$ cat src/rtl/fetch_pkg.sv
// Shared types and helpers for the instruction-fetch slice.
//   ADDR_W        : byte-address width of the fetch path
//   INST_W        : instruction word width
//   fetch_entry_t : one prefetch FIFO entry, the word plus the address it came from
//   ptr_w()       : pointer width for a FIFO of a given depth
package fetch_pkg;

  localparam int ADDR_W = 32;
  localparam int INST_W = 32;

  typedef struct packed {
    logic [ADDR_W-1:0] addr;
    logic [INST_W-1:0] data;
  } fetch_entry_t;

  function automatic int ptr_w(input int depth);
    return (depth > 1) ? $clog2(depth) : 1;
  endfunction

endpackage

$ cat src/rtl/inst_fetch_unit_if.sv
// Bundle between the fetch unit, the core and the instruction memory.
//   Core side   : inst_addr (core -> fetch), in_valid/inst (fetch -> core)
//   Memory side : im_rd/im_addr (fetch -> mem), im_rvalid/im_rdata (mem -> fetch)
// Handshake: neither direction has a ready. The core consumes inst in every cycle
// in_valid is high. The memory accepts every im_rd pulse and answers each one with
// exactly one im_rvalid pulse some cycles later, in request order.
// The fetch unit connects through the master modport, the environment through slave.
interface inst_fetch_unit_if #(
  parameter int ADDR_W = 32
);
  logic [ADDR_W-1:0] inst_addr;
  logic              in_valid;
  logic [31:0]       inst;
  logic              im_rd;
  logic [ADDR_W-1:0] im_addr;
  logic              im_rvalid;
  logic [31:0]       im_rdata;

  modport master (
    input  inst_addr, im_rvalid, im_rdata,
    output in_valid, inst, im_rd, im_addr
  );

  modport slave (
    output inst_addr, im_rvalid, im_rdata,
    input  in_valid, inst, im_rd, im_addr
  );
endinterface

$ cat src/rtl/fetch_fifo.sv
// DEPTH-entry synchronous FIFO holding prefetched {addr, data} entries.
//   clk, rst_n : clock, synchronous active-low reset
//   push       : write wr_entry at end of cycle (caller never pushes when full)
//   pop        : drop head at end of cycle (caller never pops when empty)
//   flush      : empty the FIFO at end of cycle, overriding push/pop
//   head       : oldest entry, valid when !empty
//   empty      : no entries
//   count      : current number of entries
// DEPTH must be a power of two so the pointers wrap naturally.
module fetch_fifo import fetch_pkg::*; #(
  parameter int DEPTH = 4,
  localparam int PW = ptr_w(DEPTH)
) (
  input  logic         clk,
  input  logic         rst_n,
  input  logic         push,
  input  logic         pop,
  input  logic         flush,
  input  fetch_entry_t wr_entry,
  output fetch_entry_t head,
  output logic         empty,
  output logic [PW:0]  count
);

  fetch_entry_t  mem [DEPTH];
  logic [PW-1:0] rd_ptr;
  logic [PW-1:0] wr_ptr;

  always_ff @(posedge clk) begin
    if (!rst_n || flush) begin
      rd_ptr <= '0;
      wr_ptr <= '0;
      count  <= '0;
    end else begin
      if (push) wr_ptr <= wr_ptr + 1'b1;
      if (pop)  rd_ptr <= rd_ptr + 1'b1;
      count <= count + (PW+1)'(push) - (PW+1)'(pop);
    end
  end

  // Storage carries no reset; count alone decides what is live.
  always_ff @(posedge clk) begin
    if (push) mem[wr_ptr] <= wr_entry;
  end

  assign head  = mem[rd_ptr];
  assign empty = (count == '0);

endmodule

$ cat src/rtl/inst_fetch_unit.sv
// Instruction-fetch stage feeding the SP core from a variable-latency memory.
//   clk, rst_n : clock, synchronous active-low reset
//   bus        : inst_fetch_unit_if.master (core request/response + memory port)
//   done       : EXEC_NUM instructions delivered, sticky
//   addr_err   : sticky, core presented a misaligned inst_addr
// Build option FETCH_PREFETCH_EN: when defined the FIFO prefetches sequentially up
// to DEPTH entries; when undefined the effective depth is 1 (demand fetch).
// ADDR_W must equal fetch_pkg::ADDR_W since FIFO entries use the package width.
module inst_fetch_unit import fetch_pkg::*; #(
  parameter int DEPTH    = 4,
  parameter int EXEC_NUM = 500,
  parameter int ADDR_W   = 32
) (
  input  logic                clk,
  input  logic                rst_n,
  inst_fetch_unit_if.master   bus,
  output logic                done,
  output logic                addr_err
);

`ifdef FETCH_PREFETCH_EN
  localparam int EFF_DEPTH = DEPTH;
`else
  localparam int EFF_DEPTH = 1;
`endif
  localparam int PW    = ptr_w(DEPTH);
  localparam int CNT_W = $clog2(EXEC_NUM + 1);

  logic [ADDR_W-1:0] fp;         // next sequential address to request
  logic              pend;       // a request is outstanding
  logic              pend_drop;  // its response must be discarded
  logic [ADDR_W-1:0] pend_addr;
  logic [CNT_W-1:0]  exec_cnt;

  fetch_entry_t      head;
  fetch_entry_t      wr_entry;
  logic              fifo_empty;
  logic [PW:0]       fifo_count;
  logic [PW:0]       occ_next;

  logic              misaligned;
  logic [ADDR_W-1:0] exp_addr;
  logic              redirect;
  logic              rsp_here;
  logic              push;
  logic              pop;
  logic              issue;

  always_comb begin
    misaligned = (bus.inst_addr[1:0] != 2'b00);

    // Where the core should be if it kept going straight. A dropped request no
    // longer counts, otherwise the redirect would re-fire until its response.
    if (!fifo_empty)             exp_addr = head.addr;
    else if (pend && !pend_drop) exp_addr = pend_addr;
    else                         exp_addr = fp;

    redirect = !done && (bus.inst_addr != exp_addr);
    pop      = rst_n && !fifo_empty && (head.addr == bus.inst_addr) && !done && !misaligned;
    rsp_here = pend && bus.im_rvalid;
    push     = rsp_here && !pend_drop && !redirect && !done;

    // Fullness is judged on post-pop/post-write occupancy so pop, write and a new
    // request can share a cycle.
    occ_next = fifo_count + (PW+1)'(push) - (PW+1)'(pop);
    issue    = rst_n && (!pend || rsp_here) && (occ_next < (PW+1)'(EFF_DEPTH))
               && !done && !redirect && !misaligned;

    wr_entry.addr = pend_addr;
    wr_entry.data = bus.im_rdata;
  end

  assign bus.in_valid = pop;
  assign bus.inst     = pop ? head.data : '0;
  assign bus.im_rd    = issue;
  assign bus.im_addr  = issue ? fp : '0;

  always_ff @(posedge clk) begin
    if (!rst_n) begin
      fp        <= '0;
      pend      <= 1'b0;
      pend_drop <= 1'b0;
      pend_addr <= '0;
      exec_cnt  <= '0;
      done      <= 1'b0;
      addr_err  <= 1'b0;
    end else begin
      if (misaligned) addr_err <= 1'b1;

      if (pop) begin
        exec_cnt <= exec_cnt + 1'b1;
        if (exec_cnt == CNT_W'(EXEC_NUM - 1)) done <= 1'b1;
      end

      if (redirect)   fp <= bus.inst_addr;
      else if (issue) fp <= fp + ADDR_W'(4);

      if (issue) begin
        pend      <= 1'b1;
        pend_drop <= 1'b0;
        pend_addr <= fp;
      end else if (rsp_here) begin
        pend      <= 1'b0;
        pend_drop <= 1'b0;
      end else if (pend && (redirect || done)) begin
        pend_drop <= 1'b1;
      end
    end
  end

  fetch_fifo #(.DEPTH(DEPTH)) u_fifo (
    .clk      (clk),
    .rst_n    (rst_n),
    .push     (push),
    .pop      (pop),
    .flush    (redirect),
    .wr_entry (wr_entry),
    .head     (head),
    .empty    (fifo_empty),
    .count    (fifo_count)
  );

endmodule

$ cat src/flat_wrapper.sv
// flat-port wrapper written by rule: the top's interface ports become plain ports
module inst_fetch_unit_flat import fetch_pkg::*;
#(
  parameter int DEPTH    = 4,
  parameter int EXEC_NUM = 500,
  parameter int ADDR_W   = 32
)
  (clk, rst_n, done, addr_err, bus_inst_addr, bus_im_rvalid, bus_im_rdata, bus_in_valid, bus_inst, bus_im_rd, bus_im_addr);
  inst_fetch_unit_if #(.ADDR_W(ADDR_W)) bus_i ();
  input  logic clk;
  input  logic rst_n;
  output logic done;
  output logic addr_err;
  input wire logic [$bits(bus_i.inst_addr)-1:0] bus_inst_addr;
  input wire logic [$bits(bus_i.im_rvalid)-1:0] bus_im_rvalid;
  input wire logic [$bits(bus_i.im_rdata)-1:0] bus_im_rdata;
  output wire logic [$bits(bus_i.in_valid)-1:0] bus_in_valid;
  output wire logic [$bits(bus_i.inst)-1:0] bus_inst;
  output wire logic [$bits(bus_i.im_rd)-1:0] bus_im_rd;
  output wire logic [$bits(bus_i.im_addr)-1:0] bus_im_addr;
  assign bus_i.inst_addr = bus_inst_addr;
  assign bus_i.im_rvalid = bus_im_rvalid;
  assign bus_i.im_rdata = bus_im_rdata;
  assign bus_in_valid = bus_i.in_valid;
  assign bus_inst = bus_i.inst;
  assign bus_im_rd = bus_i.im_rd;
  assign bus_im_addr = bus_i.im_addr;
  inst_fetch_unit #(.DEPTH(DEPTH), .EXEC_NUM(EXEC_NUM), .ADDR_W(ADDR_W)) u_core (.clk(clk), .rst_n(rst_n), .bus(bus_i), .done(done), .addr_err(addr_err));
endmodule
$ cat config.mk
export PLATFORM = ihp-sg13g2
export DESIGN_NAME = inst_fetch_unit_flat
export DESIGN_NICKNAME = d
export VERILOG_FILES = /design/src/rtl/fetch_pkg.sv /design/src/rtl/inst_fetch_unit_if.sv /design/src/rtl/fetch_fifo.sv /design/src/rtl/inst_fetch_unit.sv /design/src/flat_wrapper.sv
export SDC_FILE = /design/constraint.sdc
export NUM_CORES = 1
export LEC_CHECK = 0
export BUFFER_PORTS_ARGS = -buffer_cell sg13g2_buf_4
export CAP_MARGIN = 25
export CORE_MARGIN = 20
export CORE_UTILIZATION = 50
export DETAILED_ROUTE_END_ITERATION = 12
export GPL_TIMING_DRIVEN = 0
export PLACE_DENSITY = 0.7
export SETUP_SLACK_MARGIN = 0.15
export SYNTH_ARGS = -nofsm -noshare
export SYNTH_HDL_FRONTEND = slang
export SYNTH_HIERARCHICAL = 1
export SYNTH_SLANG_ARGS = --single-unit
$ cat constraint.sdc
create_clock -name clk -period 6.1 [get_ports clk]
set_input_delay 0.61 -clock clk [delete_from_list [all_inputs] [get_ports clk]]
set_output_delay 0.61 -clock clk [all_outputs]
set_load 0.05 [all_outputs]
==> run summary, run 1 <==
• number of global-route vias before repair: 13700
• timing-limited maximum frequency: 0.188 GHz
• Least-Margin Pin Slew: 0.614 ns
• post-route clock skew: 0.0158 ns
• Taps Inserted: 0
• CTS max path bufs: 3
• number of failing setup endpoints in the final timing report: 0
• kind of critical path: reg -> reg
• register bit count reported by yosys: 342
• clock input transition at the sequential cells of the worst setup and hold paths: 0.03 ns
• via count: 13100
• Die Footprint: 89700 µm²
• area taken by multi-input logic gates: 14300 µm²
• Clk network pwr share: 37.5%
• sequential area share after synthesis: 49.8%
• max-slew violation count: 0
• latest clock arrival within the worst-skew pair: 0.33 ns
• DRT antenna net count: 0
• Sw Ratio: 15.0%
• startpoint kind of the worst setup timing path: flip-flop
• end-of-flow core utilization: 62.7%
• worst hold slack after final layout: 0.305 ns
• total negative setup slack: 0 ns
• Slew Limit Headroom: 75.5%
• data arrival at the endpoint of the critical path: 5.52 ns
• width of the die: 300 µm
• number of distinct library cells after synthesis: 39
• final count of hold timing violations: 0
• Area growth, synth to finish: 22.1%
• critical path capture point type: flip-flop
• HPWL reported at the end of detailed placement: 58400 µm
• clock net sink count: 342
• final global-route overflow total: 0
• total net switching power: 0.768 mW
• Combinational Power Share: 2.8%
• mean cell area of the mapped netlist: 22.7 µm²
• power density of the placed cells: 124 nW/µm²
• number of warning messages in the yosys log: 5
• VDD IR max: 3.90 mV
• n_diodes: 0
• TritonCTS clock tree: done
• post-detailed-route wirelength per cell: 35.3 µm
• number of buffers added for setup after CTS: 0
• TritonCTS Buffers: 52
• clock period minus worst slack: 5.31 ns
• Hold Crit Class: reg -> reg
• largest net degree at the start of global routing: 9
• # rows: 67
• top library cells by usage in the layout, fill and taps aside: 342 x sg13g2_dfrbpq_1, 342 x sg13g2_tiehi, 321 x sg13g2_mux2_1
• leakage component of the power: 1840 nW
• total wire length: 74300 µm
• unrepaired setup endpoints after global routing: no
• Total Nets Final: 2167
• count of buffers from port buffering: 133
• starting density of the core: 51.3%
• number of design rule violations left after detail routing: 0
• Worst EP required: 6.31 ns
• largest fanout on the critical path: 8
• share of the clock period used by the worst path: 87.1%
• library cell used as clock root buffer: sg13g2_buf_8
• count of instances resized after the clock tree is built: 0
• sequential cell area: 16800 µm²
• share of final-layout standard cells stronger than drive strength 1: 14.4%
• 1st-iter DRT viols: 843
• core area: 65600 µm²
• number of antenna violations at the first check in global routing: 0
• top-level I/O count: 135
• number of fill cells: 3116
• Post-Synthesis Cell Area: 33700 µm²
• cts-stage hold buffer count: 0
• Worst Slack Setup Final: 0.787 ns
• internal power: 4.35 mW
• DIE HEIGHT: 300 µm
• Syn Inst Count: 1482
• First-pass DRT Iterations: 5
• maximum level of the CTS H-tree: 3
• global router's overall resource usage: 10.8%
• number of maximum-capacitance constraint violations: 0
• Synth Flop Type: sg13g2_dfrbpq_1
• Final GP Congestion: 0.536
• status: finished clean
• vias per inst: 6.21
• pins over their fanout limit: 0
• power share of the sequential group: 59.7%
• worst slack at placement: 0.844 ns
• wire length of the first global-routing pass: 109000 µm
## routing by layer
metal / track usage, % / up-vias / routed length, µm
Metal5: 0.0881 / - / 420
Metal4: 0.627 / 32 / 4210
Metal3: 17.5 / 492 / 33200
Metal2: 25.8 / 5980 / 36500
Metal1: - / 6559 / -
## area by class of cell
cell class / count / area share, %
Clock buffer: 57 / 5.81
Tie cell: 342 / 6.04
Sequential cell: 342 / 40.7
Inverter: 22 / 0.326
Multi-Input combinational cell: 996 / 34.8
Clock inverter: 1 / 0.0176
Timing Repair Buffer: 224 / 6.30
Buffer: 120 / 5.92
## cells by family (layout without fill, tap and decap cells)
family / Yosys count / count (layout) / synth area share (%)
compound gates: 101 / 101 / 2.89
xor+xnor: 46 / 46 / 1.98
buf+inv: 142 / 424 / 7.64
flops: 342 / 342 / 49.8
mux: 389 / 389 / 24.8
other cells: 2 / 342 / 0.0431
simple gates: 460 / 460 / 12.9
## flip-flops by register name, summed over array words and instances (netlist names), named ones only
signal / count
u_core/done: 1
u_core/pend_addr: 32
u_core/u_fifo/count: 3
u_core/exec_cnt: 9
u_core/u_fifo/wr_ptr: 2
u_core/addr_err: 1
u_core/u_fifo/mem: 256
u_core/pend: 1
u_core/pend_drop: 1
u_core/fp: 32
u_core/u_fifo/rd_ptr: 2
## metrics by stage
stage	total power, mW	area (µm²)	instances
2_1_floorplan	3.15	36100	1822
3_3_place_gp	3.21	38100	1955
3_5_place_dp	3.21	38700	2046
4_1_cts	5.12	41100	2104
5_1_grt	5.22	41100	2104
6_report	5.12	41100	2104
## synthesized netlist by cell type (15+ instances only)
master             n  area, µm²
sg13g2_a21oi_1    65        590
sg13g2_a22oi_1    23        250
sg13g2_and2_1    107        971
sg13g2_and3_1     39        495
sg13g2_buf_1      22        160
sg13g2_buf_16     25       1130
sg13g2_buf_2      28        254
sg13g2_buf_4      19        276
sg13g2_buf_8      26        613
sg13g2_dfrbpq_1  342      16800
sg13g2_inv_1      20        109
sg13g2_mux2_1    321       5820
sg13g2_mux4_1     64       2440
sg13g2_nand2_1    77        559
sg13g2_nand2b_1   39        354
sg13g2_nand3_1    42        381
sg13g2_nand4_1    18        196
sg13g2_nor2_1     36        261
sg13g2_nor2b_1    26        236
sg13g2_nor4_1     36        392
sg13g2_xnor2_1    15        218
sg13g2_xor2_1     31        450
## path summary, 6_finish.rpt
kind                                 start                            endpoint  slack (ns)  cells after the start
max reg2reg                      flip-flop  u_core/u_fifo/mem[0][41]$_DFFE_PP_        0.79                     24
min reg2reg  u_core/pend_drop$_SDFFE_PP0P_       u_core/pend_drop$_SDFFE_PP0P_        0.31                      2
min          u_core/pend_drop$_SDFFE_PP0P_       u_core/pend_drop$_SDFFE_PP0P_        0.31                      2
max                              flip-flop  u_core/u_fifo/mem[0][41]$_DFFE_PP_        0.79                     24
## worst max-delay path: stages (launching register included)
cell and delay (ns):
sg13g2_dfrbpq_1 0.17, sg13g2_buf_4 0.12, sg13g2_buf_1 0.44, sg13g2_buf_8 0.20, sg13g2_buf_1 0.36, sg13g2_mux4_1 0.41
sg13g2_nand2b_1 0.08, sg13g2_a21oi_1 0.07, sg13g2_nor4_1 0.27, sg13g2_and4_1 0.24, sg13g2_and4_1 0.14, sg13g2_buf_2 0.13
sg13g2_buf_8 0.10, sg13g2_buf_1 0.25, sg13g2_buf_4 0.19, sg13g2_buf_1 0.20, sg13g2_nor2b_1 0.25, sg13g2_buf_16 0.14
sg13g2_inv_8 0.03, sg13g2_nor3_2 0.10, sg13g2_buf_8 0.12, sg13g2_buf_1 0.42, sg13g2_buf_16 0.19, sg13g2_buf_1 0.31
sg13g2_mux2_1 0.24
## power groups by stage
stage / Combinational [mW] / Clock [mW] / Sequential [mW]
6_report: 0.142 / 1.92 / 3.05
5_1_grt: 0.155 / 2.01 / 3.05
4_1_cts: 0.135 / 1.93 / 3.05
3_5_place_dp: 0.134 / 0 / 3.08
3_3_place_gp: 0.130 / 0 / 3.08
2_1_floorplan: 0.0731 / 0 / 3.08
Note: power is estimated with default switching activity, not from simulation.
==> run 2: changes to the inputs <==
--- a/config.mk
+++ b/config.mk
@@ -13,6 +13,7 @@
 export GPL_TIMING_DRIVEN = 0
 export PLACE_DENSITY = 0.7
 export SETUP_SLACK_MARGIN = 0.15
+export SLEW_MARGIN = 0
 export SYNTH_ARGS = -nofsm -noshare
 export SYNTH_HDL_FRONTEND = slang
 export SYNTH_HIERARCHICAL = 1
==> constraint.sdc (replaced) <==
create_clock -name clk -period 5 [get_ports clk]
set_input_delay 0 -clock clk [delete_from_list [all_inputs] [get_ports clk]]
set_output_delay 0 -clock clk [all_outputs]
set_load 0.05 [all_outputs]
==> run 2 against run 1 <==
Net effect:
- cell area rose by 2.7%
- global-route usage rose by 0.078 points
- maximum frequency rose by 15%
- setup slack got worse by 0.42 ns
- utilization rose by 1.7 points
- count of clock-buffer cells in the layout did not move
- via count rose by 2.1%
- die area did not move
- non-clock buffer count rose by 66
- total power rose by 23%
- sequential share of layout area fell by 1.1 points
- flip-flop and latch count did not move
- critical endpoint is now u_core/u_fifo/mem[0][0]$_DFFE_PP_
==> run summary, run 2 (synthesized netlist as in run 1, its figures left out) <==
• dominant delay contributor by cell family on the critical path: buffers and inverters
• share of the clock period used by the worst path: 92.6%, +5.5 points
• internal power: 5.33 mW, +23%
• n_diodes: 0, unchanged
• crit path capture: u_core/u_fifo/mem[0][0]$_DFFE_PP_
• cell seen most often among critical-path stages: sg13g2_buf_1
• total net switching power: 0.944 mW, +23%
• unrepaired setup endpoints after global routing: no
• post-route clock skew: 0.0147 ns, -0.00109 ns
• CTS max path bufs: 3, unchanged
• wire length of the first global-routing pass: 110000 µm, +1.0%
• Total Nets Final: 2233, +3.0%
• clock input transition at the sequential cells of the worst setup and hold paths: 0.03 ns, about the same
• library cell used as clock root buffer: sg13g2_buf_8
• number of design rule violations left after detail routing: 0, unchanged
• Worst EP required: 5.20 ns, -1.11 ns
• TritonCTS Buffers: 52, unchanged
• via count: 13300, +2.1%
• data arrival at the endpoint of the critical path: 4.83 ns, -0.69 ns
• 1st-iter DRT viols: 818, -3.0%
• global router's overall resource usage: 10.8%, +0.078 points
• DRT antenna net count: 0, unchanged
• end-of-flow core utilization: 64.3%, +1.7 points
• number of failing setup endpoints in the final timing report: 0, unchanged
• capture point of the worst reg-to-reg path: u_core/u_fifo/mem[0][0]$_DFFE_PP_
• Taps Inserted: 0, unchanged
• count of buffers from port buffering: 133, unchanged
• final cell count without fillers: 2170, +3.1%
• critical path capture point type: flip-flop
• timing-limited maximum frequency: 0.216 GHz, +15%
• largest reg by FF count: u_core/u_fifo/mem
• Least-Margin Pin Slew: 0.453 ns, -0.161 ns
• # rows: 67, unchanged
• slowest library cell on the worst path: sg13g2_buf_1
• width of the die: 300 µm, unchanged
• WP depth: 25, +4.2%
• Clk network pwr share: 37.3%, -0.2 points
• top-level I/O count: 135, unchanged
• number of maximum-capacitance constraint violations: 0, unchanged
• Final GP Congestion: 0.536, unchanged
• HPWL reported at the end of detailed placement: 58400 µm, unchanged
• max-slew violation count: 0, unchanged
• VDD IR max: 4.75 mV, +22%
• Slowest Stage Delay on Critical Path: 0.26 ns, -0.18 ns
• reg-to-reg startpoint: u_core/u_fifo/count[0]$_SDFF_PP0_
• Area growth, synth to finish: 25.4%
• number of antenna violations at the first check in global routing: 0, unchanged
• TritonCTS clock tree: done
• Die Footprint: 89700 µm², unchanged
• number of global-route vias before repair: 14000, +1.8%
• maximum level of the CTS H-tree: 3, unchanged
• status: finished clean
• power density of the placed cells: 149 nW/µm², +19%
• Sw Ratio: 15.0%, +0.025 points
• Hold Crit Class: in -> reg
• DIE HEIGHT: 300 µm, unchanged
• starting density of the core: 51.3%, unchanged
• vias per inst: 6.15, -0.96%
• Metal2 layer wirelength in the final routing: 37000 µm, +1.3%
• Slew Limit Headroom: 81.9%, +6.4 points
• latest clock arrival within the worst-skew pair: 0.33 ns, about the same
• Detail Route Metal3 WL: 33500 µm, +0.77%
• max FFs per register: 256, unchanged
• Metal4 layer wire length in the routed design: 4230 µm, +0.55%
• final count of hold timing violations: 0, unchanged
• worst hold slack after final layout: 0.253 ns, -0.0517 ns
• clock net sink count: 342, unchanged
• core area: 65600 µm², unchanged
• total wire length: 75100 µm, +1.0%
• path depth of the worst reg2reg path: 25, +4.2%
• startpoint kind of the worst setup timing path: flip-flop
• Combinational Power Share: 3.3%, +0.5 points
• top library cells by usage in the layout, fill and taps aside: 342 x sg13g2_dfrbpq_1, 342 x sg13g2_tiehi, 321 x sg13g2_mux2_1
• register-to-register path setup slack: 0.37 ns, -0.42 ns
• kind of critical path: reg -> reg
• Critical path buffers and inverters: 16, +1
• total negative setup slack: 0 ns, unchanged
• largest net degree at the start of global routing: 9, unchanged
• number of buffers added for setup after CTS: 0, unchanged
• Critical Path Source: u_core/u_fifo/count[0]$_SDFF_PP0_
• cell count after placement: 2046, unchanged
• leading registers by flop count: u_core/u_fifo/mem x256, u_core/fp x32, u_core/pend_addr x32
• share of final-layout standard cells stronger than drive strength 1: 14.7%, +0.25 points
• final global-route overflow total: 0, unchanged
• largest fanout on the critical path: 8, unchanged
• power share of the sequential group: 59.4%, -0.3 points
• clock period minus worst slack: 4.63 ns, -0.683 ns
• leakage component of the power: 1800 nW, -2.2%
• pins over their fanout limit: 0, unchanged
• number of fill cells: 3021, -3.0%
• power after layout: 6.27 mW, +23%
• First-pass DRT Iterations: 5, unchanged
• post-detailed-route wirelength per cell: 34.6 µm, -2.0%
-- run 2: timing repair --
| item | 4_1_cts | 5_1_grt |
|---|---|---|
| endpoints found under the setup margin | 151 | 108 |
| resized for setup | 6 | 9 |
| hold endpoints to repair | 164 | 0 |
| hold buffers | 66 | 0 |
-- run 2: layout make-up --
class                   count  area (µm²)  share of cell area, %
flip-flops and latches    342       16800                   39.7
clock inverters             1        7.26                 0.0172
multi-input cells         996       14300                   33.9
repair buffers            290        3700                   8.75
plain buffers             120        2440                   5.77
inverters                  22         134                  0.318
tie cells                 342        2480                   5.88
clock buffers              57        2390                   5.66
-- run 2: power groups by stage --
stage                     registers [mW]  clock network, mW  logic, mW
after floorplan                     3.75                  0     0.0891
after global placement              3.76                  0      0.159
after detailed placement            3.76                  0      0.164
after CTS                           3.72               2.36      0.198
after global routing                3.72               2.45      0.224
final                               3.73               2.34      0.206
-- run 2: through the flow --
stage,area [µm²],setup slack [ns]
after floorplan,36100,2.49
after global placement,38100,1.86
after detailed placement,38700,-0.256
after CTS,42200,0.167
after global routing,42200,0.159
final,42200,0.370
-- run 2: layer usage --
metal / global-route usage [%] / share of wire, % / up-vias
Metal1: - / - / 6695
Metal2: 26.0 / 49 / 6125
Metal3: 17.5 / 45 / 488
Metal4: 0.632 / 5.6 / 35
Metal5: 0.0881 / 0.56 / -
-- run 2: worst min-delay path by stage --
stage	start	to	slack (ns)	depth (start not counted)
finish	bus_im_rdata[24]	u_core/u_fifo/mem[3][24]$_DFFE_PP_	0.25	3
global route	bus_im_rdata[24]	u_core/u_fifo/mem[3][24]$_DFFE_PP_	0.21	3
CTS	bus_im_rdata[24]	u_core/u_fifo/mem[3][24]$_DFFE_PP_	0.21	3
detailed placement	bus_im_rdata[4]	u_core/u_fifo/mem[3][4]$_DFFE_PP_	0.21	2
global placement	bus_im_rdata[9]	u_core/u_fifo/mem[3][9]$_DFFE_PP_	0.21	2
floorplan	bus_inst_addr[0]	u_core/fp[0]$_SDFFE_PN0P_	0.11	2
-- run 2: worst register-to-register path, delay by kind of cell, from the launching register on --
kind                   cells  stage delay (ns)
buffers and inverters     16             2.71
AND/OR/NAND/NOR            7             1.26
multiplexers               1             0.23
AO/OA/AOI/OAI              1             0.08
flip-flops                 1             0.25
==> run 3: changes to the inputs <==
--- a/config.mk
+++ b/config.mk
@@ -12,7 +12,7 @@
 export DETAILED_ROUTE_END_ITERATION = 12
 export GPL_TIMING_DRIVEN = 0
 export PLACE_DENSITY = 0.7
-export SETUP_SLACK_MARGIN = 0.15
+export SETUP_SLACK_MARGIN = 0.4
 export SLEW_MARGIN = 0
 export SYNTH_ARGS = -nofsm -noshare
 export SYNTH_HDL_FRONTEND = slang
==> run 3 against run 2 <==
Net effect:
- hold slack better by 0.00093 ns
- flip-flop and latch count unchanged
- critical path depth down 1
- first-iteration DRC count up 16%
- non-clock buffer count unchanged
- setup slack better by 0.30 ns
- maximum frequency up 7.0%
- sequential power about the same
- routed wire length down 0.12%
- clock skew up 0.0010 ns
- clock power about the same
- critical endpoint is now u_core/u_fifo/mem[3][6]$_DFFE_PP_
- largest power group unchanged
==> run summary, run 3 (synthesized netlist as in run 1, its figures left out) <==
• Combinational Power Share: 3.3%, about the same
• max-slew violation count: 0, unchanged
• largest reg by FF count: u_core/u_fifo/mem
• 1st-iter DRT viols: 945, +16%
• via count: 13300, -0.30%
• First-pass DRT Iterations: 5, unchanged
• TritonCTS Buffers: 52, unchanged
• unrepaired setup endpoints after global routing: no
• status: finished clean
• clock net sink count: 342, unchanged
• Final GP Congestion: 0.536, unchanged
• total net switching power: 0.942 mW, -0.24%
• TritonCTS clock tree: done
• internal power: 5.33 mW, about the same
• share of final-layout standard cells stronger than drive strength 1: 14.9%, +0.18 points
• CTS max path bufs: 3, unchanged
• total wire length: 75000 µm, -0.12%
• Worst EP required: 5.20 ns, about the same
• # rows: 67, unchanged
• number of maximum-capacitance constraint violations: 0, unchanged
• Clk network pwr share: 37.3%, about the same
• leading registers by flop count: u_core/u_fifo/mem x256, u_core/fp x32, u_core/pend_addr x32
• top-level I/O count: 135, unchanged
• n_diodes: 0, unchanged
• max FFs per register: 256, unchanged
• end-of-flow core utilization: 64.4%, about the same
• wire length of the first global-routing pass: 110000 µm, about the same
• core area: 65600 µm², unchanged
• post-route clock skew: 0.0157 ns, +0.00103 ns
• count of buffers from port buffering: 133, unchanged
• number of failing setup endpoints in the final timing report: 0, unchanged
• VDD IR max: 4.60 mV, -3.1%
• number of global-route vias before repair: 14000, unchanged
• Die Footprint: 89700 µm², unchanged
• library cell used as clock root buffer: sg13g2_buf_8
• Sw Ratio: 15.0%, -0.031 points
• Total Nets Final: 2233, unchanged
• leakage component of the power: 1800 nW, about the same
• HPWL reported at the end of detailed placement: 58400 µm, unchanged
• clock input transition at the sequential cells of the worst setup and hold paths: 0.03 ns, about the same
• share of the clock period used by the worst path: 86.5%, -6.0 points
• number of antenna violations at the first check in global routing: 0, unchanged
• pins over their fanout limit: 0, unchanged
• Least-Margin Pin Slew: 0.449 ns, -0.00376 ns
• largest net degree at the start of global routing: 9, unchanged
• data arrival at the endpoint of the critical path: 4.52 ns, -0.31 ns
• worst hold slack after final layout: 0.254 ns, +0.000933 ns
• latest clock arrival within the worst-skew pair: 0.33 ns, about the same
• number of buffers added for setup after CTS: 0, unchanged
• final cell count without fillers: 2170, unchanged
• cell count after placement: 2046, unchanged
• top library cells by usage in the layout, fill and taps aside: 342 x sg13g2_dfrbpq_1, 342 x sg13g2_tiehi, 321 x sg13g2_mux2_1
• total negative setup slack: 0 ns, unchanged
• largest fanout on the critical path: 8, unchanged
• maximum level of the CTS H-tree: 3, unchanged
• power density of the placed cells: 148 nW/µm², -0.10%
• width of the die: 300 µm, unchanged
• post-detailed-route wirelength per cell: 34.6 µm, -0.12%
• DIE HEIGHT: 300 µm, unchanged
• starting density of the core: 51.3%, unchanged
• startpoint kind of the worst setup timing path: flip-flop
• critical path capture point type: flip-flop
• global router's overall resource usage: 10.8%, about the same
• DRT antenna net count: 0, unchanged
• clock period minus worst slack: 4.33 ns, -0.302 ns
• kind of critical path: reg -> reg
• Hold Crit Class: in -> reg
• vias per inst: 6.13, -0.30%
• final count of hold timing violations: 0, unchanged
• number of fill cells: 3011, -0.33%
• power share of the sequential group: 59.4%, about the same
• final global-route overflow total: 0, unchanged
• Area growth, synth to finish: 25.5%, about the same
• number of design rule violations left after detail routing: 0, unchanged
• Taps Inserted: 0, unchanged
• timing-limited maximum frequency: 0.231 GHz, +7.0%
• Slew Limit Headroom: 82.1%, +0.15 points
==> run 3: path summary, 6_finish.rpt <==
kind	from	to	slack [ns]	cells after the start
worst min-delay path	bus_im_rdata[24]	u_core/u_fifo/mem[3][24]$_DFFE_PP_	0.25	3
worst min register to register	u_core/pend_drop$_SDFFE_PP0P_	u_core/pend_drop$_SDFFE_PP0P_	0.31	2
worst max register to register	u_core/u_fifo/count[0]$_SDFF_PP0_	u_core/u_fifo/mem[3][6]$_DFFE_PP_	0.67	24
worst max-delay path	u_core/u_fifo/count[0]$_SDFF_PP0_	u_core/u_fifo/mem[3][6]$_DFFE_PP_	0.67	24
==> run 3: what timing repair did <==
item / CTS / global route
resized for setup: 12 / 11
endpoints found under the setup margin: 236 / 128
hold buffers: 66 / 0
hold endpoints to repair: 164 / 0
==> run 3: critical path, stage by stage (launching register included) <==
cell and delay, ns:
sg13g2_dfrbpq_1 0.24, sg13g2_nor3_1 0.14, sg13g2_buf_4 0.15, sg13g2_buf_4 0.12, sg13g2_buf_1 0.23, sg13g2_buf_4 0.17
sg13g2_buf_1 0.17, sg13g2_nand2b_1 0.13, sg13g2_a21oi_1 0.08, sg13g2_nor4_1 0.25, sg13g2_and4_1 0.21, sg13g2_and4_1 0.15
sg13g2_buf_2 0.13, sg13g2_buf_8 0.11, sg13g2_buf_2 0.16, sg13g2_buf_4 0.14, sg13g2_buf_1 0.20, sg13g2_nor2b_1 0.25
sg13g2_buf_16 0.14, sg13g2_nand3_1 0.11, sg13g2_buf_8 0.13, sg13g2_buf_2 0.24, sg13g2_buf_16 0.14, sg13g2_buf_1 0.21
sg13g2_mux2_1 0.19
==> run 3: power by group through the flow <==
stage | registers, mW | logic (mW) | clock network [mW]
global placement | 3.76 | 0.159 | 0
detailed placement | 3.76 | 0.164 | 0
CTS | 3.72 | 0.198 | 2.36
floorplan | 3.75 | 0.0891 | 0
finish | 3.73 | 0.206 | 2.34
global route | 3.72 | 0.224 | 2.45
==> run 3: per-stage QoR <==
stage                     cell area, µm²  worst slack [ns]  total power, mW
final                              42300             0.673             6.27
after CTS                          42200             0.448             6.28
after global routing               42300             0.407             6.40
after floorplan                    36100              2.49             3.84
after detailed placement           38700            -0.256             3.92
after global placement             38100              1.86             3.92
==> run 3: layout make-up <==
cell class                      instances  area (µm²)  area share, %
Sequential cell                       342       16800           39.6
Multi-Input combinational cell        996       14300           33.9
Timing Repair Buffer                  290        3720           8.81
Tie cell                              342        2480           5.87
Buffer                                120        2440           5.77
Clock buffer                           57        2390           5.65
Inverter                               22         134          0.318
Clock inverter                          1        7.26         0.0172
==> run 3: layer usage <==
| metal | GRT usage [%] | wire [µm] |
|---|---|---|
| Metal5 | 0.0881 | 361 |
| Metal3 | 17.5 | 33400 |
| Metal2 | 26.1 | 36700 |
| Metal4 | 0.632 | 4570 |
